## config.mk

```make
export PLATFORM = ihp-sg13g2
export DESIGN_NAME = bird_column
export DESIGN_NICKNAME = d
export VERILOG_FILES = /design/src/rtl/bird_column.sv
export SDC_FILE = /design/constraint.sdc
export NUM_CORES = 1
export LEC_CHECK = 0
export ABC_AREA = 1
export BUFFER_PORTS_ARGS = -buffer_cell sg13g2_buf_4
export CAP_MARGIN = 20
export CORE_MARGIN = 25
export CORE_UTILIZATION = 25
export DETAILED_ROUTE_END_ITERATION = 8
export REMOVE_ABC_BUFFERS = 1
export SLEW_MARGIN = 10
export SYNTH_ARGS = -nofsm -noshare
export SYNTH_HDL_FRONTEND = slang
export SYNTH_SLANG_ARGS = --single-unit
```

## constraint.sdc

```tcl
create_clock -name clk -period 1.2 [get_ports clk]
set_input_delay 0 -clock clk [delete_from_list [all_inputs] [get_ports clk]]
set_output_delay 0 -clock clk [all_outputs]
set_load 0.01 [all_outputs]
```

## src/rtl/bird_column.sv

```systemverilog
// Vertical bird-position engine: a single column of ROWS lights with exactly one lit,
// driven by flap impulses, gravity ticks, edge clamp/crash handling and obstacle hits.
module bird_column #(
    parameter int ROWS       = 8,
    parameter int START_ROW  = 4,
    parameter int FLAP_RISE  = 2,
    parameter int FALL_DELAY = 2,
    parameter int CLAMP      = 0
) (
    input  logic                    clk,
    input  logic                    reset,
    input  logic                    tick,
    input  logic                    pause,
    input  logic                    flap,
    input  logic                    hit,
    output logic [ROWS-1:0]         light,
    output logic [$clog2(ROWS)-1:0] row,
    output logic                    alive,
    output logic                    crashed
);

    localparam int RW     = $clog2(ROWS);
    localparam int RISE_W = (FLAP_RISE  > 1) ? $clog2(FLAP_RISE + 1)  : 1;
    localparam int FALL_W = (FALL_DELAY > 1) ? $clog2(FALL_DELAY + 1) : 1;

    localparam logic [RW-1:0]     TOP_ROW   = RW'(ROWS - 1);
    localparam logic [RW-1:0]     INIT_ROW  = RW'(START_ROW);
    localparam logic [RISE_W-1:0] RISE_LOAD = RISE_W'(FLAP_RISE - 1);
    localparam logic [FALL_W-1:0] FALL_LAST = FALL_W'(FALL_DELAY - 1);

    typedef enum logic [1:0] {
        IDLE    = 2'd0,
        FLY     = 2'd1,
        CRASHED = 2'd2
    } state_t;

    state_t             state_r, state_n;
    logic [RW-1:0]      row_r, row_n;
    logic [ROWS-1:0]    light_r;
    logic               alive_r, crashed_r;
    logic [RISE_W-1:0]  rise_cnt_r, rise_cnt_n;
    logic [FALL_W-1:0]  fall_cnt_r, fall_cnt_n;
    logic               flap_pend_r, flap_pend_n;
    logic               flap_q_r;
    logic               flap_edge_s, flap_req_s;
    logic               step_s, move_up_s, move_dn_s;

    function automatic logic [ROWS-1:0] onehot(input logic [RW-1:0] r);
        logic [ROWS-1:0] v;
        v = {{(ROWS-1){1'b0}}, 1'b1} << r;
        return v;
    endfunction

    // Next-state logic: game phase, row motion, rise/fall counters and pending flap.
    always_comb begin
        flap_edge_s = flap & ~flap_q_r;
        flap_req_s  = flap_pend_r | flap_edge_s;
        state_n     = state_r;
        row_n       = row_r;
        rise_cnt_n  = rise_cnt_r;
        fall_cnt_n  = fall_cnt_r;
        flap_pend_n = flap_pend_r;
        step_s      = 1'b0;
        move_up_s   = 1'b0;
        move_dn_s   = 1'b0;

        case (state_r)
            IDLE: begin
                if (flap_edge_s & ~pause) begin
                    state_n     = FLY;
                    flap_pend_n = 1'b1;
                    step_s      = tick;
                end else begin
                    state_n = IDLE;
                end
            end
            FLY: begin
                if (pause) begin
                    state_n = FLY;
                end else if (hit) begin
                    state_n = CRASHED;
                end else if (tick) begin
                    step_s = 1'b1;
                end else if (flap_edge_s) begin
                    flap_pend_n = 1'b1;
                end else begin
                    flap_pend_n = flap_pend_r;
                end
            end
            CRASHED: begin
                state_n = CRASHED;
            end
            default: begin
                state_n = IDLE;
            end
        endcase

        // A tick picks one motion; edge handling below decides clamp vs crash.
        if (step_s) begin
            if (flap_req_s) begin
                move_up_s   = 1'b1;
                rise_cnt_n  = RISE_LOAD;
                fall_cnt_n  = {FALL_W{1'b0}};
                flap_pend_n = 1'b0;
            end else if (rise_cnt_r != {RISE_W{1'b0}}) begin
                move_up_s  = 1'b1;
                rise_cnt_n = rise_cnt_r - RISE_W'(1);
            end else if (fall_cnt_r == FALL_LAST) begin
                move_dn_s  = 1'b1;
                fall_cnt_n = {FALL_W{1'b0}};
            end else begin
                fall_cnt_n = fall_cnt_r + FALL_W'(1);
            end

            if (move_up_s) begin
                if (row_r == TOP_ROW) begin
                    if (CLAMP != 0) begin
                        rise_cnt_n = {RISE_W{1'b0}};
                    end else begin
                        state_n = CRASHED;
                    end
                end else begin
                    row_n = row_r + RW'(1);
                end
            end else if (move_dn_s) begin
                if (row_r == {RW{1'b0}}) begin
                    if (CLAMP != 0) begin
                        row_n = row_r;
                    end else begin
                        state_n = CRASHED;
                    end
                end else begin
                    row_n = row_r - RW'(1);
                end
            end else begin
                row_n = row_r;
            end
        end else begin
            row_n = row_r;
        end
    end

    // State and registered outputs; light/alive/crashed are derived from next-state values.
    always_ff @(posedge clk) begin
        if (reset) begin
            state_r     <= IDLE;
            row_r       <= INIT_ROW;
            light_r     <= onehot(INIT_ROW);
            alive_r     <= 1'b1;
            crashed_r   <= 1'b0;
            rise_cnt_r  <= {RISE_W{1'b0}};
            fall_cnt_r  <= {FALL_W{1'b0}};
            flap_pend_r <= 1'b0;
            flap_q_r    <= 1'b0;
        end else begin
            state_r     <= state_n;
            row_r       <= row_n;
            light_r     <= onehot(row_n);
            alive_r     <= (state_n != CRASHED);
            crashed_r   <= (state_n == CRASHED);
            rise_cnt_r  <= rise_cnt_n;
            fall_cnt_r  <= fall_cnt_n;
            flap_pend_r <= flap_pend_n;
            flap_q_r    <= flap;
        end
    end

    assign light   = light_r;
    assign row     = row_r;
    assign alive   = alive_r;
    assign crashed = crashed_r;

endmodule

```

==> reports/results.md <==
| Item | This run |
|:---|:---|
| Count of non-filler cells in the finished layout | 178 |
| TritonCTS sink count | 20 |
| Reg-to-reg setup timing slack | 80 ps |
| Clk Latency, worst-skew pair | 190 ps |
| Xor-xnor portion of the synthesized cell area | 0% |
| Cell internal pwr | 1.13 mW |
| Type of element capturing the critical path | flop |
| Hold WC Path Type | input pin to flop |
| Layout overhead on the synthesized area | 34.9% |
| Number of distinct library cells after synthesis | 20 |
| Flip-flop and latch count after synthesis | 20 |
| Buffers from clock root to sink, at most | 2 |
| Fraction of post-synthesis cell area in the top cell type by area | 54.1% |
| Antenna violation net count after detailed routing | 0 |
| Setup crit start kind | flop |
| Clock Tree Root | buf_4 |
| Routability Congestion | 0.481 |
| Max-capacitance violation count | 0 |
| Switching pwr | 0.228 mW |
| Tap Count | 0 |
| Number of antenna diodes | 0 |
| Max Fanout on Critical Path | 5 |
| Number of slew-limit violations in the final report | 0 |
| Count of boundary I/O pins | 19 |
| Total number of vias | 868 |
| Overflow left after global routing | 0 |
| Hold Crit Start | hit |
| Total placed cells including tap cells | 163 |
| Largest net degree at the start of global routing | 8 |
| Clock tree from TritonCTS | built |
| Number of placement rows | 22 |
| Area fraction in compound gates after synthesis | 6.61% |
| Total clock buffers created by CTS | 5 |
| Slowest library cell on the worst path | dfrbpq_2 |
| DR vias/cell | 4.88 |
| Setup-violating endpoint count in the final report | 0 |
| Worst Path Arrival | 1190 ps |
| Sequential fraction of the synthesis area | 54.1% |
| Total number of nets in the final design | 186 |
| Detailed Route WL | 3.23 mm |
| Post-synthesis average cell area | 14.9 um2 |
| 1st-pass router iterations | 4 |
| Main area contributors after synthesis | dfrbpq_1 54%, nand2_1 8.4%, nor2_1 6.0% |
| Comb power frac | 10.3% |
| Switching power share of the total | 16.8% |
| Power per standard cell area | 556 nW/um2 |
| Metal4 wirelength from detailed routing | 51 um |
| Register share of total power | 67.9% |
| Final total power | 1.36 mW |
| Initial drt markers | 42 |
| Buffers on Ports | 18 |
| H-tree Lvls | 2 |
| Dominant cell type by area after synthesis | dfrbpq_1 |
| Length in cells of the worst reg-to-reg path | 11 |
| Global-route wire length before repair | 4.84 mm |
| Transition time of the tightest slew-check pin | 140 ps |
| Core Region | 7030 um2 |
| Metal2 Routed Length | 1.81 mm |
| Via count of the first global-routing pass | 830 |
| Die Height | 135 um |
| IR drop worst, VDD | 2700 uV |
| Total Routing Usage GR | 2.56% |
| Max Clock Freq | 0.890 GHz |
| Portion of netlist area occupied by mux cells | 0% |
| Setup ws final | 76.0 ps |
| Final period utilization | 93.7% |
| DRC violation count after routing | 0 |
| Worst Hold Path EP | state_r[0] |
| Status | finished clean |
| Simple-gate share of the synthesized area | 31.8% |
| Area of the mapped netlist | 1810 um2 |
| Clock group share of total power | 21.8% |
| Per-cell routed wire length | 18.2 um |
| Clock slew at reported path FFs | 40 ps |
| Synth Warn # | 1 |
| Leak | 291 nW |
| Min Tclk post-route | 1120 ps |
| Antenna violations before repair | 0 |
| Required time at the endpoint of the critical path | 1270 ps |
| Worst slew margin relative to its limit | 94.4% |
| Gate count of the mapped netlist | 122 |
| Metal3 wire length | 1.37 mm |
| Fraction of final layout cells sized beyond drive strength 1 | 27.5% |
| Startpoint-to-endpoint class of the critical path | flop to flop |
| Initial core utilization | 25.8% |
| Final Skew | 2.80 ps |
| Half-perimeter wire length after detailed placement | 2.49 mm |
| Hold depth | 4 |
| Die outline area | 18300 um2 |
| Cells along the critical path | nor2_2 > nand3_1 > buf_4 > nand2_2 > nand2_2 > nor2b_1 > nand3_1 > nand2_2 > buf_1 > nand3_1 > nand2_1 |
| Endpoint of the worst register-to-register path | light[4] |
| Worst flop-to-flop path startpoint | state_r[1] |
| Biggest cell delay along the critical path | 190 ps |
| Main combinational cell family by area after synthesis | simple AND/OR/NAND/NOR gates |
| Final-report hold violation count | 0 |
| Post-placement setup slack | 10.6 ps |
| Die X-Extent | 135 um |
| Max-fanout violation count | 0 |
==> Yosys cell counts <==
cell type / instances
nand2b_2: 1
and3_1: 1
inv_2: 3
nor2b_1: 5
a21oi_2: 1
nand2_1: 21
nand2b_1: 2
dfrbpq_1: 20
o21ai_1: 5
nand2_2: 7
a221oi_1: 1
nand3_1: 7
nor2_1: 15
nand4_1: 2
inv_1: 18
nor2_2: 5
nor3_1: 1
a21oi_1: 5
tiehi: 1
buf_2: 1
==> cell type report <==
| cell class | instances | area, um2 |
|---|---|---|
| Clock buffer | 5 | 72.6 |
| Fill cell | 490 | 4580 |
| Inverter | 21 | 122 |
| Multi-Input combinational cell | 79 | 711 |
| Sequential cell | 20 | 983 |
| Tie cell | 20 | 145 |
| Timing Repair Buffer | 33 | 412 |
==> sequential cells by signal, indices dropped and copies added (netlist names) <==
| signal | count |
|---|---|
| alive | 1 |
| fall_cnt_r | 2 |
| flap_pend_r | 1 |
| flap_q_r | 1 |
| light | 8 |
| rise_cnt_r | 2 |
| row | 3 |
| state_r | 2 |
==> metrics by stage <==
step / utilization, % / TNS [ps] / cell area (um2) / hold slack, ps
after global placement: 31.9 / 0 / 2240 / 156
after global routing: 34.8 / -144 / 2450 / 122
final: 34.8 / 0 / 2450 / 117
after detailed placement: 31.9 / 0 / 2240 / 156
after floorplan: - / 0 / 1940 / 52.7
after CTS: 33.8 / 0 / 2380 / 83.3
==> cells by family after synthesis <==
family	after synthesis
other	1
buffers and inverters	22
AOI/OAI and AO/OA	12
DFF	20
and+or+nand+nor	67
==> worst max path at each step <==
stage,startpoint,to,depth (start not counted)
3_5_place_dp,flap_q_r,light[6],10
6_report,state_r[1],light[4],11
2_1_floorplan,state_r[1],light[7],9
4_1_cts,flap_q_r,light[6],11
5_1_grt,flap_q_r,light[6],11
3_3_place_gp,flap_q_r,light[0],10
==> repair_timing <==
item                                    4_1_cts  5_1_grt
endpoints found under the setup margin        2        8
gates cloned                                  0        0
gates resized for setup                       0        7
endpoints found under the hold margin         5        0
setup buffers                                 1        7
pin swaps                                     0        6
hold buffers                                  3        0
==> layer usage <==
metal / GRT usage [%] / vias to the layer above / part of all wire, %
Metal2: 6.40 / 368 / 56
Metal1: - / 488 / -
Metal5: 0 / - / 0
Metal4: 0 / 0 / 1.6
Metal3: 4.11 / 12 / 42
==> cell usage in the layout, fill, tap and decap left out, types with 2 or more instances in the layout <==
master	count
nand4_1	2
nand2_1	18
inv_1	17
nor2_1	14
dfrbpq_2	2
nand2_2	10
o21ai_1	5
dlygate4sd3_1	3
nor2b_1	5
nor2_2	6
nand3_1	7
dfrbpq_1	18
buf_1	10
a21oi_1	5
inv_2	4
buf_4	25
tiehi	20
nand2b_1	2
==> power groups by stage <==
stage          registers, mW  logic [mW]  clock network [mW]
2_1_floorplan          0.933      0.0704                   0
3_3_place_gp           0.931       0.118                   0
3_5_place_dp           0.932       0.118                   0
4_1_cts                0.921       0.129               0.309
5_1_grt                0.924       0.155               0.334
6_report               0.923       0.139               0.297
==> critical path: cells and delay by family (launching register included) <==
kind | cells | cell delay, ps
AND/OR/NAND/NOR | 9 | 630
buffers and inverters | 2 | 180
flip-flops | 1 | 190
Note: power is estimated with default switching activity, not from simulation.
